## config.mk

```make
export PLATFORM = asap7
export DESIGN_NAME = i2c_master_engine
export DESIGN_NICKNAME = d
export VERILOG_FILES = /design/src/rtl/i2c_master_engine.sv
export SDC_FILE = /design/constraint.sdc
export NUM_CORES = 1
export LEC_CHECK = 0
export BUFFER_PORTS_ARGS = -buffer_cell BUFx2_ASAP7_75t_R
export CAP_MARGIN = 30
export CORE_MARGIN = 1
export CORE_UTILIZATION = 54
export CORNER = TC
export DETAILED_ROUTE_END_ITERATION = 10
export GPL_TIMING_DRIVEN = 0
export PLACE_DENSITY = 0.9
export SETUP_SLACK_MARGIN = 15.0
export SYNTH_ARGS = -nofsm -noshare
export SYNTH_HDL_FRONTEND = slang
export SYNTH_SLANG_ARGS = --single-unit
```

## constraint.sdc

```tcl
# times in ps, capacitances in fF
create_clock -name pclk -period 460 [get_ports pclk]
set_input_delay 69 -clock pclk [delete_from_list [all_inputs] [get_ports pclk]]
set_output_delay 69 -clock pclk [all_outputs]
set_load 2 [all_outputs]
```

## src/rtl/i2c_master_engine.sv

```systemverilog
`default_nettype none
// ============================================================================
// Module   : i2c_master_engine
// Brief    : Bit-level single-master I2C engine: START, 7-bit address + R/W,
//            N data bytes with ACK handling, STOP. Open-drain SCL/SDA enables.
// Revision : 1.0 - initial release
// ============================================================================
module i2c_master_engine #(
    parameter int DIV_W = 32
) (
    input  logic             pclk,
    input  logic             rst,
    input  logic [DIV_W-1:0] clk_div,
    input  logic             start,
    input  logic             rw,
    input  logic [6:0]       slave_addr,
    input  logic [7:0]       byte_count,
    input  logic [7:0]       tx_data,
    input  logic             tx_empty,
    output logic             tx_r_ena,
    input  logic             rx_full,
    output logic [7:0]       rx_data,
    output logic             rx_w_ena,
    input  logic             sda_in,
    output logic             scl_out,
    output logic             sda_out,
    output logic             busy,
    output logic             done,
    output logic             nack
);

    typedef enum logic [3:0] {
        S_IDLE     = 4'd0,
        S_START    = 4'd1,
        S_ADDR     = 4'd2,
        S_ADDR_ACK = 4'd3,
        S_WR_BYTE  = 4'd4,
        S_WR_ACK   = 4'd5,
        S_RD_BYTE  = 4'd6,
        S_RD_ACK   = 4'd7,
        S_STOP     = 4'd8
    } state_t;

    localparam logic [DIV_W-1:0] c_one = {{(DIV_W-1){1'b0}}, 1'b1};

    state_t           r_state;
    state_t           w_next;
    logic [DIV_W-1:0] r_qlen;
    logic [DIV_W-1:0] r_qcnt;
    logic [DIV_W-1:0] w_qin;
    logic [1:0]       r_phase;
    logic [2:0]       r_bit;
    logic [7:0]       r_shift;
    logic [7:0]       r_remaining;
    logic             r_rw;
    logic             r_ack_smp;
    logic             r_nack_pend;
    logic             r_loaded;
    logic             r_pushed;
    logic             r_done;
    logic             r_nack;
    logic             w_accept;
    logic             w_tx_stall;
    logic             w_tx_pop;
    logic             w_rx_stall;
    logic             w_rx_push;
    logic             w_hold;
    logic             w_phase_end;
    logic             w_slot_end;
    logic             w_last_bit;
    logic             w_last_byte;

    assign w_qin       = (clk_div == '0) ? c_one : clk_div;
    assign w_accept    = (r_state == S_IDLE) && start && !r_done;

    // Byte-start stalls freeze the quarter counter, which keeps SCL low in P0.
    assign w_tx_stall  = (r_state == S_WR_BYTE) && !r_loaded && tx_empty;
    assign w_tx_pop    = (r_state == S_WR_BYTE) && !r_loaded && !tx_empty;
    assign w_rx_stall  = (r_state == S_RD_ACK) && !r_pushed && rx_full;
    assign w_rx_push   = (r_state == S_RD_ACK) && !r_pushed && !rx_full;
    assign w_hold      = w_tx_stall || w_rx_stall;

    assign w_phase_end = (r_qcnt == (r_qlen - c_one)) && !w_hold;
    assign w_slot_end  = w_phase_end && (r_phase == 2'd3);
    assign w_last_bit  = (r_bit == 3'd7);
    assign w_last_byte = (r_remaining <= 8'd1);

    assign busy     = (r_state != S_IDLE);
    assign done     = r_done;
    assign nack     = r_nack;
    assign tx_r_ena = w_tx_pop;
    assign rx_w_ena = w_rx_push;
    assign rx_data  = w_rx_push ? r_shift : 8'h00;

    always_comb begin
        w_next = r_state;
        case (r_state)
            S_IDLE:     if (w_accept) w_next = S_START;
            S_START:    if (w_slot_end) w_next = S_ADDR;
            S_ADDR:     if (w_slot_end && w_last_bit) w_next = S_ADDR_ACK;
            S_ADDR_ACK: begin
                if (w_slot_end) begin
                    if (r_ack_smp || (r_remaining == 8'd0)) w_next = S_STOP;
                    else if (r_rw)                          w_next = S_RD_BYTE;
                    else                                    w_next = S_WR_BYTE;
                end
            end
            S_WR_BYTE:  if (w_slot_end && w_last_bit) w_next = S_WR_ACK;
            S_WR_ACK: begin
                if (w_slot_end) w_next = (r_ack_smp || w_last_byte) ? S_STOP : S_WR_BYTE;
            end
            S_RD_BYTE:  if (w_slot_end && w_last_bit) w_next = S_RD_ACK;
            S_RD_ACK: begin
                if (w_slot_end) w_next = w_last_byte ? S_STOP : S_RD_BYTE;
            end
            S_STOP:     if (w_slot_end) w_next = S_IDLE;
            default:    w_next = S_IDLE;
        endcase
    end

    always_comb begin
        scl_out = 1'b1;
        sda_out = 1'b1;
        case (r_state)
            S_IDLE: begin
                scl_out = 1'b1;
                sda_out = 1'b1;
            end
            S_START: begin
                sda_out = ~r_phase[1];
            end
            S_ADDR: begin
                scl_out = r_phase[1];
                sda_out = r_shift[7];
            end
            S_WR_BYTE: begin
                // Keep SDA released while waiting for data; show the new MSB on the pop cycle.
                scl_out = r_phase[1];
                sda_out = r_loaded ? r_shift[7] : (tx_empty ? 1'b1 : tx_data[7]);
            end
            S_ADDR_ACK, S_WR_ACK, S_RD_BYTE: begin
                scl_out = r_phase[1];
            end
            S_RD_ACK: begin
                scl_out = r_phase[1];
                sda_out = w_rx_stall ? 1'b1 : w_last_byte;
            end
            S_STOP: begin
                scl_out = (r_phase != 2'd0);
                sda_out = (r_phase == 2'd3);
            end
            default: begin
                scl_out = 1'b1;
                sda_out = 1'b1;
            end
        endcase
    end

    always_ff @(posedge pclk) begin
        if (rst) begin
            r_state     <= S_IDLE;
            r_qlen      <= c_one;
            r_qcnt      <= '0;
            r_phase     <= 2'd0;
            r_bit       <= 3'd0;
            r_shift     <= 8'h00;
            r_remaining <= 8'h00;
            r_rw        <= 1'b0;
            r_ack_smp   <= 1'b0;
            r_nack_pend <= 1'b0;
            r_loaded    <= 1'b0;
            r_pushed    <= 1'b0;
            r_done      <= 1'b0;
            r_nack      <= 1'b0;
        end else begin
            r_state <= w_next;
            r_done  <= (r_state == S_STOP) && w_slot_end;
            r_nack  <= (r_state == S_STOP) && w_slot_end && r_nack_pend;

            if (w_accept) begin
                r_rw        <= rw;
                r_shift     <= {slave_addr, rw};
                r_remaining <= byte_count;
                r_nack_pend <= 1'b0;
                r_qlen      <= w_qin;
                r_qcnt      <= '0;
                r_phase     <= 2'd0;
                r_bit       <= 3'd0;
            end else if (r_state != S_IDLE) begin
                // The divider is re-sampled only at phase boundaries.
                if (w_phase_end) begin
                    r_qcnt  <= '0;
                    r_qlen  <= w_qin;
                    r_phase <= r_phase + 2'd1;
                end else if (!w_hold) begin
                    r_qcnt <= r_qcnt + c_one;
                end

                if (w_slot_end) begin
                    r_bit <= (w_next != r_state) ? 3'd0 : r_bit + 3'd1;
                end

                if (w_phase_end && (r_phase == 2'd2)) begin
                    r_ack_smp <= sda_in;
                end

                if (w_tx_pop) begin
                    r_shift <= tx_data;
                end else if (w_slot_end && ((r_state == S_ADDR) || (r_state == S_WR_BYTE))) begin
                    r_shift <= {r_shift[6:0], 1'b0};
                end else if (w_phase_end && (r_phase == 2'd2) && (r_state == S_RD_BYTE)) begin
                    r_shift <= {r_shift[6:0], sda_in};
                end

                if (w_tx_pop)                r_loaded <= 1'b1;
                else if (w_next != r_state)  r_loaded <= 1'b0;

                if (w_rx_push)               r_pushed <= 1'b1;
                else if (w_next != r_state)  r_pushed <= 1'b0;

                if (w_slot_end && (r_remaining != 8'd0) &&
                    (((r_state == S_WR_ACK) && !r_ack_smp) || (r_state == S_RD_ACK))) begin
                    r_remaining <= r_remaining - 8'd1;
                end

                if (w_slot_end && r_ack_smp &&
                    ((r_state == S_ADDR_ACK) || (r_state == S_WR_ACK))) begin
                    r_nack_pend <= 1'b1;
                end
            end
        end
    end

endmodule
`default_nettype wire

```

==> results.py, run 1 <==
metrics = {
    "run_status": {
        "status": "finished, violations left",
        "violations": "negative setup slack",
    },
    "yosys": {
        "synth-seq-area-share_pct": 29.6,
        "ys_seq_elements": 96,
        "syn_avg_cell_area_um2": 0.129,
        "yosys.area_share.simple_pct": 34.0,
        "yosysWarnings": 1,
        "ys.flop_type": "DFFHQNx1",
        "synthDistinctLibCells": 44,
        "synth-xor-area-share_pct": 11.6,
        "synth_comb_area_leader": "simple AND/OR/NAND/NOR gates",
        "synth_area_um2": 94.7,
        "synth_compound_area_share_pct": 18.6,
        "syn_inst": 734,
        "synth_fa_ha_area_share_pct": 0,
        "synth_nets": 796,
        "async_flop_share_pct": 0,
    },
    "timing": {
        "finalSetupViolCount": 89,
        "rsz0062_at_grt": "true",
        "fin_hold_ws_ps": 20.8,
        "skew_ps": 5.12,
        "tightest_slew_ps": 69.7,
        "post-route-period-util_pct": 107,
        "slew_viol_final": 0,
        "max_slew_margin_pct": 78.2,
        "period_minus_slack_ps": 491,
        "setup_slack_ps": -30.8,
        "max_freq_ghz": 2.04,
        "final-hold-violation-count": 0,
    },
    "final_layout": {
        "drive_above_1_share_pct": 48.9,
        "multi_input_area_um2": 62.2,
        "fin_area_um2": 113,
        "final_cell_mix": "BUFx2, DFFHQNx1, NAND2x1",
        "final_common_cell": "BUFx2",
        "fin_nets": 947,
        "ff_latch_area_um2": 28.1,
        "areaGrowthSynthToFinish_pct": 19.8,
        "fill_cells": 820,
        "diodes": 0,
    },
    "floorplan": {
        "ios": 77,
        "die-area_um2": 232,
        "die_h_um": 15.2,
        "die_w_um": 15.2,
        "fp-row-count": 48,
        "start_util_pct": 55.4,
        "coreArea_um2": 171,
    },
    "placement": {
        "place_congestion": 0.589,
        "io_buffers": 76,
        "dp_hpwl_um": 1600,
        "dpl_cell_area_um2": 104,
    },
    "cts": {
        "cts_max_path_buffers": 2,
        "cts_buffers": 9,
        "cts_tree": "done",
        "cts-root-buf": "BUFx4",
        "postCtsHoldBufs": 0,
        "clk_pin_slew_worst_paths_ps": 28,
        "h-tree-depth": 3,
        "clkSinkCount": 96,
        "insertion_delay_ps": 67,
    },
    "setup_path": {
        "r2r_slack_ps": -31,
        "critPathTopFamily": "simple AND/OR/NAND/NOR gates",
        "critPathMaxFanout": 6,
        "end_kind": "flip-flop",
        "worstSetupStartpoint": "r_qlen[7]$_SDFFE_PP0P_",
        "critical_path_buf_inv_count": 3,
        "path_class": "reg -> reg",
        "reg2reg_from": "r_qlen[7]$_SDFFE_PP0P_",
        "crit_chain": "BUFx3, AND4x1, NAND2x1, OR5x1, AO22x2, OR4x1, OR4x1, OR3x1, AND3x1, BUFx6f, BUFx6f, NAND2x1, OA211x2",
        "cp.arrival_ps": 547,
        "cp-start-kind": "flip-flop",
        "critPathSlowestCell": "DFFHQNx2",
        "crit_required_ps": 517,
        "critPathMaxStageDelay_ps": 70,
    },
    "detailed_routing": {
        "wire_per_inst_um": 2.36,
        "ant_nets": 0,
        "vias": 7824,
        "drt-total-wl_um": 2320,
        "drcViolationCount": 0,
        "viasPerCell": 7.95,
        "drt_iter0_drc": 230,
        "first_pass_iters": 4,
    },
    "job": {
        "maxCapViolCount": 0,
    },
    "grt": {
        "grt.overflow.total": 0,
        "grt_pass1_wl_um": 3640,
        "grt_pass1_vias": 7295,
        "track_usage_pct": 12.4,
        "grt_max_degree": 15,
    },
    "power_and_ir_drop": {
        "power.density_nw_per_um2": 5110,
        "ir_worst_vdd_uv": 1760,
        "p_total_uw": 580,
        "p_leak_uw": 0.108,
    },
    "hold_path": {
        "hold_path.class": "in -> reg",
        "min_from": "rst",
    },
}
layer usage:
metal	vias up	GRT usage (%)	wire length, um
M7	-	0	0
M6	0	0	3
M5	8	4.16	95
M4	92	2.63	326
M3	648	24.7	1120
M2	4131	28.6	777
M1	2945	-	-
registers in the layout (all words and copies together), names as in the netlist:
register and cells:
r_rw 1, r_qcnt 32, r_nack_pend 1, r_state 4, r_loaded 1, r_qlen 32, nack 1, r_phase 2
r_remaining 8, r_shift 8, done 1, r_ack_smp 1, r_pushed 1, r_bit 3
what timing repair did:
action	CTS	global route
setup buffers	53	1
resized for setup	53	7
setup endpoints to repair	93	102
cloned	10	0
pin swaps	27	11
per-stage QoR:
stage / worst slack [ps] / utilization [%] / setup TNS, ps / instances
global route: -37.3 / 66.4 / -2321 / 984
CTS: -27.5 / 66.1 / -806 / 983
floorplan: -39.0 / - / -401 / 734
finish: -30.8 / 66.4 / -1738 / 984
detailed placement: -70.3 / 60.8 / -2593 / 906
global placement: -69.6 / 60.8 / -2537 / 906
path summary, 6_finish.rpt:
kind                                           endpoint  depth (start not counted)
worst max-delay path            r_shift[4]$_SDFFE_PP0P_                         13
worst max register to register  r_shift[4]$_SDFFE_PP0P_                         13
worst min-delay path              r_state[3]$_SDFF_PP0_                          2
worst min register to register          nack$_SDFF_PP0_                          2
cells by family after synthesis:
group           Yosys count
compound gates          146
simple gates            333
xor+xnor                 68
buf+inv                  91
flops                    96
synthesized netlist by cell type, drive strengths merged (20+ instances only):
library cell	instances	area (um2)
AND2	38	3.44
AND3	61	5.35
AND4	29	2.96
BUF	45	3.88
DFFHQN	96	28.0
INV	46	2.03
NAND2	71	6.21
NOR2	34	3.09
OA21	26	2.65
OA211	51	5.95
OR3	25	2.20
OR4	21	2.14
XNOR2	48	7.73
XOR2	20	3.21
report_power, final:
| group | internal (uW) | total (uW) | switching [uW] |
|---|---|---|---|
| clock network | 42.9 | 125 | 82.1 |
| logic | 97.3 | 183 | 85.8 |
| registers | 259 | 272 | 12.4 |
layout make-up:
| class | instances | area share, % |
|---|---|---|
| Buffer | 45 | 4.41 |
| Clock buffer | 11 | 0.939 |
| Clock inverter | 3 | 0.219 |
| Inverter | 46 | 1.84 |
| Multi-Input combinational cell | 549 | 54.9 |
| Sequential cell | 96 | 24.8 |
| Tap cell | 96 | 2.47 |
| Timing Repair Buffer | 138 | 10.5 |
(Power assumes the default switching activity.)
==> inputs of run 2 (changes only) <==
--- a/config.mk
+++ b/config.mk
@@ -5,14 +5,16 @@
 export SDC_FILE = /design/constraint.sdc
 export NUM_CORES = 1
 export LEC_CHECK = 0
+export ABC_AREA = 1
 export BUFFER_PORTS_ARGS = -buffer_cell BUFx2_ASAP7_75t_R
 export CAP_MARGIN = 30
 export CORE_MARGIN = 1
-export CORE_UTILIZATION = 54
+export CORE_UTILIZATION = 55
 export CORNER = TC
 export DETAILED_ROUTE_END_ITERATION = 10
+export GPL_ROUTABILITY_DRIVEN = 0
 export GPL_TIMING_DRIVEN = 0
-export PLACE_DENSITY = 0.9
+export PLACE_DENSITY = 0.79
 export SETUP_SLACK_MARGIN = 15.0
 export SYNTH_ARGS = -nofsm -noshare
 export SYNTH_HDL_FRONTEND = slang
==> run 2 against run 1 <==
Against the previous run:
- the run still ends with negative setup slack unresolved
- sequential cell count unchanged
- synthesized area up 22%
- register-to-register slack worse by 13 ps
- count of clock-buffer cells in the layout shrank 1
- largest cell class unchanged
- critical endpoint is now r_remaining[6]$_SDFFE_PP0P_
- synthesized cell count increased by 37%
- utilization is 0.95 points higher
- final area increased by 23%
- wire length up 16%
- non-clock buffer count rose by 31
- worst hold slack got worse by 2.2 ps
==> results.py, run 2 <==
metrics = {
    "final_layout": {
        "fill_cells": 1037,
        "fin_nets": 1252,
        "areaGrowthSynthToFinish_pct": 20.6,
        "diodes": 0,
        "final_cell_mix": "NAND2x1, INVx1, BUFx2",
        "drive_above_1_share_pct": 38.2,
        "final_common_cell": "NAND2x1",
        "largestRegisters": "r_qcnt: 32 flops, r_qlen: 32 flops",
    },
    "cts": {
        "cts_max_path_buffers": 2,
        "clkSinkCount": 96,
        "cts_buffers": 9,
        "cts_tree": "done",
        "clk_pin_slew_worst_paths_ps": 35,
        "insertion_delay_ps": 71,
        "h-tree-depth": 3,
        "cts-root-buf": "BUFx4",
    },
    "grt": {
        "grt_max_degree": 19,
        "track_usage_pct": 11.8,
        "grt.overflow.total": 0,
        "grt_pass1_vias": 8317,
        "top_usage_layer": "M2",
        "grtUsagem4_pct": 2.69,
        "grt_use_m3_pct": 24.9,
        "m2_usage_pct": 26.9,
        "grt_pass1_wl_um": 4050,
    },
    "job": {
        "maxCapViolCount": 0,
    },
    "setup_path": {
        "critical_path_buf_inv_count": 4,
        "critPathTopFamily": "simple AND/OR/NAND/NOR gates",
        "path_class": "reg -> reg",
        "critPathMaxFanout": 7,
        "path_common_cell": "NAND2x2",
        "critPathSlowestCell": "DFFHQNx2",
        "cp-start-kind": "flip-flop",
        "crit_chain": "NAND2x2, INVx2, NAND2x2, NOR2x2, BUFx6f, AO21x1, AOI21x1, NAND3x1, NOR2x1, NAND2x1, NOR2x1, NAND3x2, OR3x2, NAND2x2, INVx3, BUFx4f, NAND2x1, OA211x2",
        "end_kind": "flip-flop",
        "crit_required_ps": 523,
        "cp.arrival_ps": 567,
        "critPathMaxStageDelay_ps": 82,
    },
    "floorplan": {
        "die_h_um": 16.5,
        "fp-row-count": 53,
        "die_w_um": 16.5,
        "ios": 77,
        "die-area_um2": 271,
        "start_util_pct": 55.8,
        "coreArea_um2": 206,
    },
    "yosys": {
        "ys.flop_type": "DFFHQNx1",
        "synth.most_common_cell": "NAND2x1",
        "synth_area_leaders": "DFFHQNx1, NAND2x1, NOR2x1",
        "syn_inst": 1005,
        "yosysTopAreaCell": "DFFHQNx1",
        "syn_avg_cell_area_um2": 0.115,
        "synth_top_area_share_pct": 24.3,
        "synth-seq-area-share_pct": 24.3,
        "synthDistinctLibCells": 39,
        "async_flop_share_pct": 0,
        "synthTopCellsByCount": "NAND2x1, INVx1, NOR2x1, DFFHQNx1, AOI21x1",
        "synth_nets": 1067,
        "yosysWarnings": 1,
        "ys_seq_elements": 96,
        "synth_area_um2": 115,
    },
    "placement": {
        "io_buffers": 76,
        "dp_slack_ps": -97.6,
        "dp_hpwl_um": 2040,
    },
    "timing": {
        "rsz0062_at_grt": "true",
        "max_slew_margin_pct": 65.0,
        "tightest_slew_ps": 112,
        "period_minus_slack_ps": 504,
        "finalSetupViolCount": 89,
        "post-route-period-util_pct": 110,
        "tns_ps": -2617,
        "setup_slack_ps": -44.2,
        "slew_viol_final": 0,
        "skew_ps": 7.52,
        "final-hold-violation-count": 0,
        "max_freq_ghz": 1.98,
    },
    "power_and_ir_drop": {
        "p_clk_share_pct": 22.7,
        "p_total_uw": 667,
        "p_sw_share_pct": 37.1,
        "power.density_nw_per_um2": 4800,
        "ir_worst_vdd_uv": 1790,
        "comb_power_share_pct": 36.7,
        "intPower_uw": 419,
        "p_leak_uw": 0.126,
        "total_switching_power_uw": 248,
        "seqPwrFrac_pct": 40.7,
    },
    "run_status": {
        "violations": "negative setup slack",
        "status": "finished, violations left",
    },
    "detailed_routing": {
        "drt-total-wl_um": 2700,
        "vias": 9129,
        "wire_per_inst_um": 2.07,
        "drcViolationCount": 0,
        "ant_nets": 0,
        "first_pass_iters": 4,
        "viasPerCell": 7.02,
        "drt_iter0_drc": 236,
    },
    "hold_path": {
        "hold_path.class": "in -> reg",
    },
}
run 2: cell count changes in the layout (fill, tap and decap cells not counted), moves of 15 or more:
cell,previous run,this run
INVx1,44,124
NAND2x1,69,134
NOR2x1,30,91
AOI21x1,6,63
BUFx3,46,81
XNOR2x2,46,14
AO21x1,15,42
OA211x2,51,24
NAND2x2,2,26
OAI21x1,16,39
NAND3x1,9,31
AND4x1,25,9
OA21x2,26,41
run 2: worst paths after layout:
path | start | to | slack, ps | depth (start not counted)
min reg2reg | r_shift[7]$_SDFFE_PP0P_ | r_shift[7]$_SDFFE_PP0P_ | 52 | 1
max | r_qlen[5]$_SDFFE_PP0P_ | r_remaining[6]$_SDFFE_PP0P_ | -44 | 18
min | sda_in | r_shift[0]$_SDFFE_PP0P_ | 19 | 3
max reg2reg | r_qlen[5]$_SDFFE_PP0P_ | r_remaining[6]$_SDFFE_PP0P_ | -44 | 18
run 2: layout make-up:
cell class | count | area, um2 | share of cell area (%)
Buffer | 40 | 4.18 | 3.01
Clock buffer | 10 | 1.04 | 0.745
Clock inverter | 6 | 1.08 | 0.776
Inverter | 136 | 6.25 | 4.50
Multi-Input combinational cell | 733 | 79.9 | 57.5
Sequential cell | 96 | 28.1 | 20.2
Tap cell | 106 | 3.09 | 2.22
Timing Repair Buffer | 174 | 15.3 | 11.0
run 2: per-layer routing:
layer / routed length, um / share of wire, %
M7: 0 / 0
M2: 948 / 35
M6: 0 / 0
M5: 73 / 2.7
M4: 304 / 11
M3: 1370 / 51
run 2: cells by family (layout without fill, tap and decap cells):
logic type / Yosys count / count (layout) / share of synthesized area (%)
AOI/OAI and AO/OA: 221 / 221 / 21.2
xor gates and xnor gates: 44 / 44 / 6.14
buffers and inverters: 176 / 366 / 8.14
and+or+nand+nor: 468 / 468 / 40.3
DFF: 96 / 96 / 24.3
run 2: per-stage QoR:
| step | hold slack [ps] | area, um2 | util, % | instances |
|---|---|---|---|---|
| 2_1_floorplan | 51.4 | 116 | - | 1005 |
| 3_3_place_gp | 52.6 | 124 | 60.2 | 1187 |
| 3_5_place_dp | 53.1 | 124 | 60.2 | 1187 |
| 4_1_cts | 17.5 | 133 | 64.4 | 1259 |
| 5_1_grt | 15.6 | 139 | 67.4 | 1301 |
| 6_report | 18.5 | 139 | 67.4 | 1301 |
run 2: what timing repair did:
action	in CTS	in global routing
pin swaps	38	51
setup endpoints to repair	96	95
resized for setup	42	62
hold buffers	0	0
setup buffers	52	37
gates cloned	4	5
run 2: power groups by stage:
stage	registers, uW	logic, uW	clock network [uW]
6_report	272	245	151
5_1_grt	272	254	159
4_1_cts	271	222	151
3_5_place_dp	283	202	0
3_3_place_gp	282	200	0
2_1_floorplan	281	173	0
run 2: tightest hold or removal path, delay by kind of cell:
| family | cells | cell delay (ps) |
|---|---|---|
| buffers and inverters | 1 | 17 |
| AO/OA/AOI/OAI | 2 | 22 |
==> inputs of run 3 (changes only) <==
--- a/config.mk
+++ b/config.mk
@@ -5,16 +5,15 @@
 export SDC_FILE = /design/constraint.sdc
 export NUM_CORES = 1
 export LEC_CHECK = 0
-export ABC_AREA = 1
 export BUFFER_PORTS_ARGS = -buffer_cell BUFx2_ASAP7_75t_R
 export CAP_MARGIN = 30
 export CORE_MARGIN = 1
-export CORE_UTILIZATION = 55
+export CORE_UTILIZATION = 60
 export CORNER = TC
 export DETAILED_ROUTE_END_ITERATION = 10
 export GPL_ROUTABILITY_DRIVEN = 0
 export GPL_TIMING_DRIVEN = 0
-export PLACE_DENSITY = 0.79
+export PLACE_DENSITY = 0.83
 export SETUP_SLACK_MARGIN = 15.0
 export SYNTH_ARGS = -nofsm -noshare
 export SYNTH_HDL_FRONTEND = slang
==> constraint.sdc (replaced) <==
# times in ps, capacitances in fF
create_clock -name pclk -period 480 [get_ports pclk]
set_input_delay 72 -clock pclk [delete_from_list [all_inputs] [get_ports pclk]]
set_output_delay 72 -clock pclk [all_outputs]
set_load 2 [all_outputs]
==> run 3 against run 2 <==
Against the previous run:
- the run still ends with negative setup slack unresolved
- first-iteration DRC count increased by 9.7%
- combinational power decreased by 28%
- utilization increased by 6.4 points
- sequential share of layout area increased by 4.2 points
- worst setup slack improved by 34 ps
- via count decreased by 15%
- register-to-register slack improved by 34 ps
- die area decreased by 22%
- worst hold slack improved by 3.4 ps
- cell count decreased by 24%
- global-route usage increased by 0.75 points
- clock power decreased by 13%
- critical path type unchanged
- critical endpoint is now r_state[1]$_SDFF_PP0_
==> results.py, run 3 (same netlist as run 1, synthesis figures left out) <==
metrics = {
    "run_status": {
        "status": "finished, violations left",
        "violations": "negative setup slack",
    },
    "final_layout": {
        "drive_above_1_share_pct": 50.5,
        "diodes": 0,
        "areaGrowthSynthToFinish_pct": 21.3,
        "fin_nets": 949,
        "largestRegisters": "r_qcnt: 32 flops, r_qlen: 32 flops",
        "utilization_pct": 73.8,
        "final_cell_mix": "BUFx2, DFFHQNx1, NAND2x1",
        "fin_cells": 983,
        "final_common_cell": "BUFx2",
    },
    "cts": {
        "postCtsHoldBufs": 0,
        "insertion_delay_ps": 68,
        "cts_max_path_buffers": 2,
        "clk_pin_slew_worst_paths_ps": 29,
        "cts_tree": "done",
        "cts_buffers": 9,
        "clkSinkCount": 96,
        "h-tree-depth": 3,
        "cts-root-buf": "BUFx4",
    },
    "timing": {
        "tightest_slew_ps": 67.8,
        "setup_slack_ps": -10.1,
        "slew_viol_final": 0,
        "skew_ps": 5.65,
        "final-hold-violation-count": 0,
        "max_freq_ghz": 2.04,
        "max_slew_margin_pct": 78.8,
        "finalSetupViolCount": 32,
        "tns_ps": -203,
        "post-route-period-util_pct": 102,
        "rsz0062_at_grt": "true",
        "period_minus_slack_ps": 490,
    },
    "detailed_routing": {
        "wire_per_inst_um": 2.29,
        "ant_nets": 0,
        "drt_iter0_drc": 259,
        "drt-total-wl_um": 2250,
        "drcViolationCount": 0,
        "vias": 7791,
        "viasPerCell": 7.93,
        "first_pass_iters": 4,
    },
    "placement": {
        "dp_slack_ps": -48.1,
        "dp_hpwl_um": 1610,
        "io_buffers": 76,
        "dp_cells": 902,
    },
    "setup_path": {
        "path_class": "reg -> reg",
        "worstSetupStartpoint": "r_qlen[1]$_SDFFE_PP0P_",
        "critPathCapture": "r_state[1]$_SDFF_PP0_",
        "rr_worst_depth": 14,
        "cp.arrival_ps": 547,
        "reg2reg_from": "r_qlen[1]$_SDFFE_PP0P_",
        "crit_required_ps": 537,
        "cp-start-kind": "flip-flop",
        "r2r_slack_ps": -10,
        "timing.rr.end": "r_state[1]$_SDFF_PP0_",
        "critPathMaxFanout": 6,
        "end_kind": "flip-flop",
    },
    "hold_path": {
        "min_path_cells": 2,
        "hold_path.class": "in -> reg",
        "min_from": "rst",
    },
    "floorplan": {
        "die_w_um": 14.6,
        "ios": 77,
        "start_util_pct": 60.8,
        "die_h_um": 14.6,
        "die-area_um2": 212,
        "coreArea_um2": 156,
        "fp-row-count": 46,
    },
    "grt": {
        "grt_pass1_vias": 7138,
        "grt_pass1_wl_um": 3420,
        "grt_max_degree": 15,
        "grt.overflow.total": 0,
        "track_usage_pct": 12.6,
    },
    "power_and_ir_drop": {
        "power.density_nw_per_um2": 4970,
        "p_leak_uw": 0.110,
        "ir_worst_vdd_uv": 1970,
    },
    "job": {
        "maxCapViolCount": 0,
    },
}
run 3: changes by cell type in the layout (fill, tap and decap cells not counted), moves of 23 or more:
cell / change
AOI21x1: -57
OAI21x1: -23
NAND2x1: -74
BUFx3: -32
INVx1: -81
OA211x2: +27
NOR2x1: -62
AO21x1: -27
XNOR2x2: +32
run 3: layer usage:
metal	part of all wire, %	routed length, um	up-vias	GRT usage, %
M1	-	-	2945	-
M2	34	763	4165	27.8
M4	13	288	49	3.14
M7	0	0	-	0
M3	51	1150	632	26.6
M6	0	0	0	0
M5	2.2	50	0	3.01
run 3: power breakdown:
group | total (uW) | internal, uW | switching (uW)
Combinational | 177 | 94.8 | 82.2
Sequential | 261 | 249 | 12.3
Clock | 132 | 53.9 | 78.3
Total | 570 | 397 | 173
run 3: cell type report:
class                   count  area, um2
clock inverters             2      0.146
multi-input cells         547       62.7
clock buffers              13       1.43
flip-flops and latches     96       28.1
repair buffers            142       12.4
well taps                  92       2.68
inverters                  46       2.13
fillers                   715       40.8
plain buffers              45       5.29
run 3: worst min path at each step:
stage | end | slack (ps)
global route | r_state[3]$_SDFF_PP0_ | 19
global placement | nack$_SDFF_PP0_ | 65
finish | r_state[3]$_SDFF_PP0_ | 22
detailed placement | nack$_SDFF_PP0_ | 65
CTS | r_state[3]$_SDFF_PP0_ | 20
floorplan | nack$_SDFF_PP0_ | 63
run 3: worst max-delay path: stages (launching register included):
cell	delay [ps]
DFFHQNx1	57
BUFx6f	21
AND5x2	42
AND3x1	29
BUFx6f	20
AND4x1	33
XNOR2x2	36
OR5x1	50
OR4x2	52
BUFx6f	23
NOR2x2	16
BUFx6f	23
AND3x1	27
OA31x2	27
OA21x2	20
run 3: what timing repair did:
| action | in CTS | in global routing |
|---|---|---|
| setup buffers | 39 | 21 |
| hold endpoints to repair | 0 | 0 |
| resized for setup | 44 | 44 |
| gates cloned | 4 | 3 |
| pin swaps | 19 | 43 |
| endpoints found under the setup margin | 91 | 85 |
run 3: per-stage QoR:
stage / instance area (um2) / total power [uW] / hold WS (ps)
after global placement: 103 / 416 / 65.0
after detailed placement: 103 / 418 / 64.7
after floorplan: 94.8 / 392 / 62.9
after global routing: 115 / 582 / 19.1
after CTS: 111 / 556 / 20.1
final: 115 / 570 / 21.9
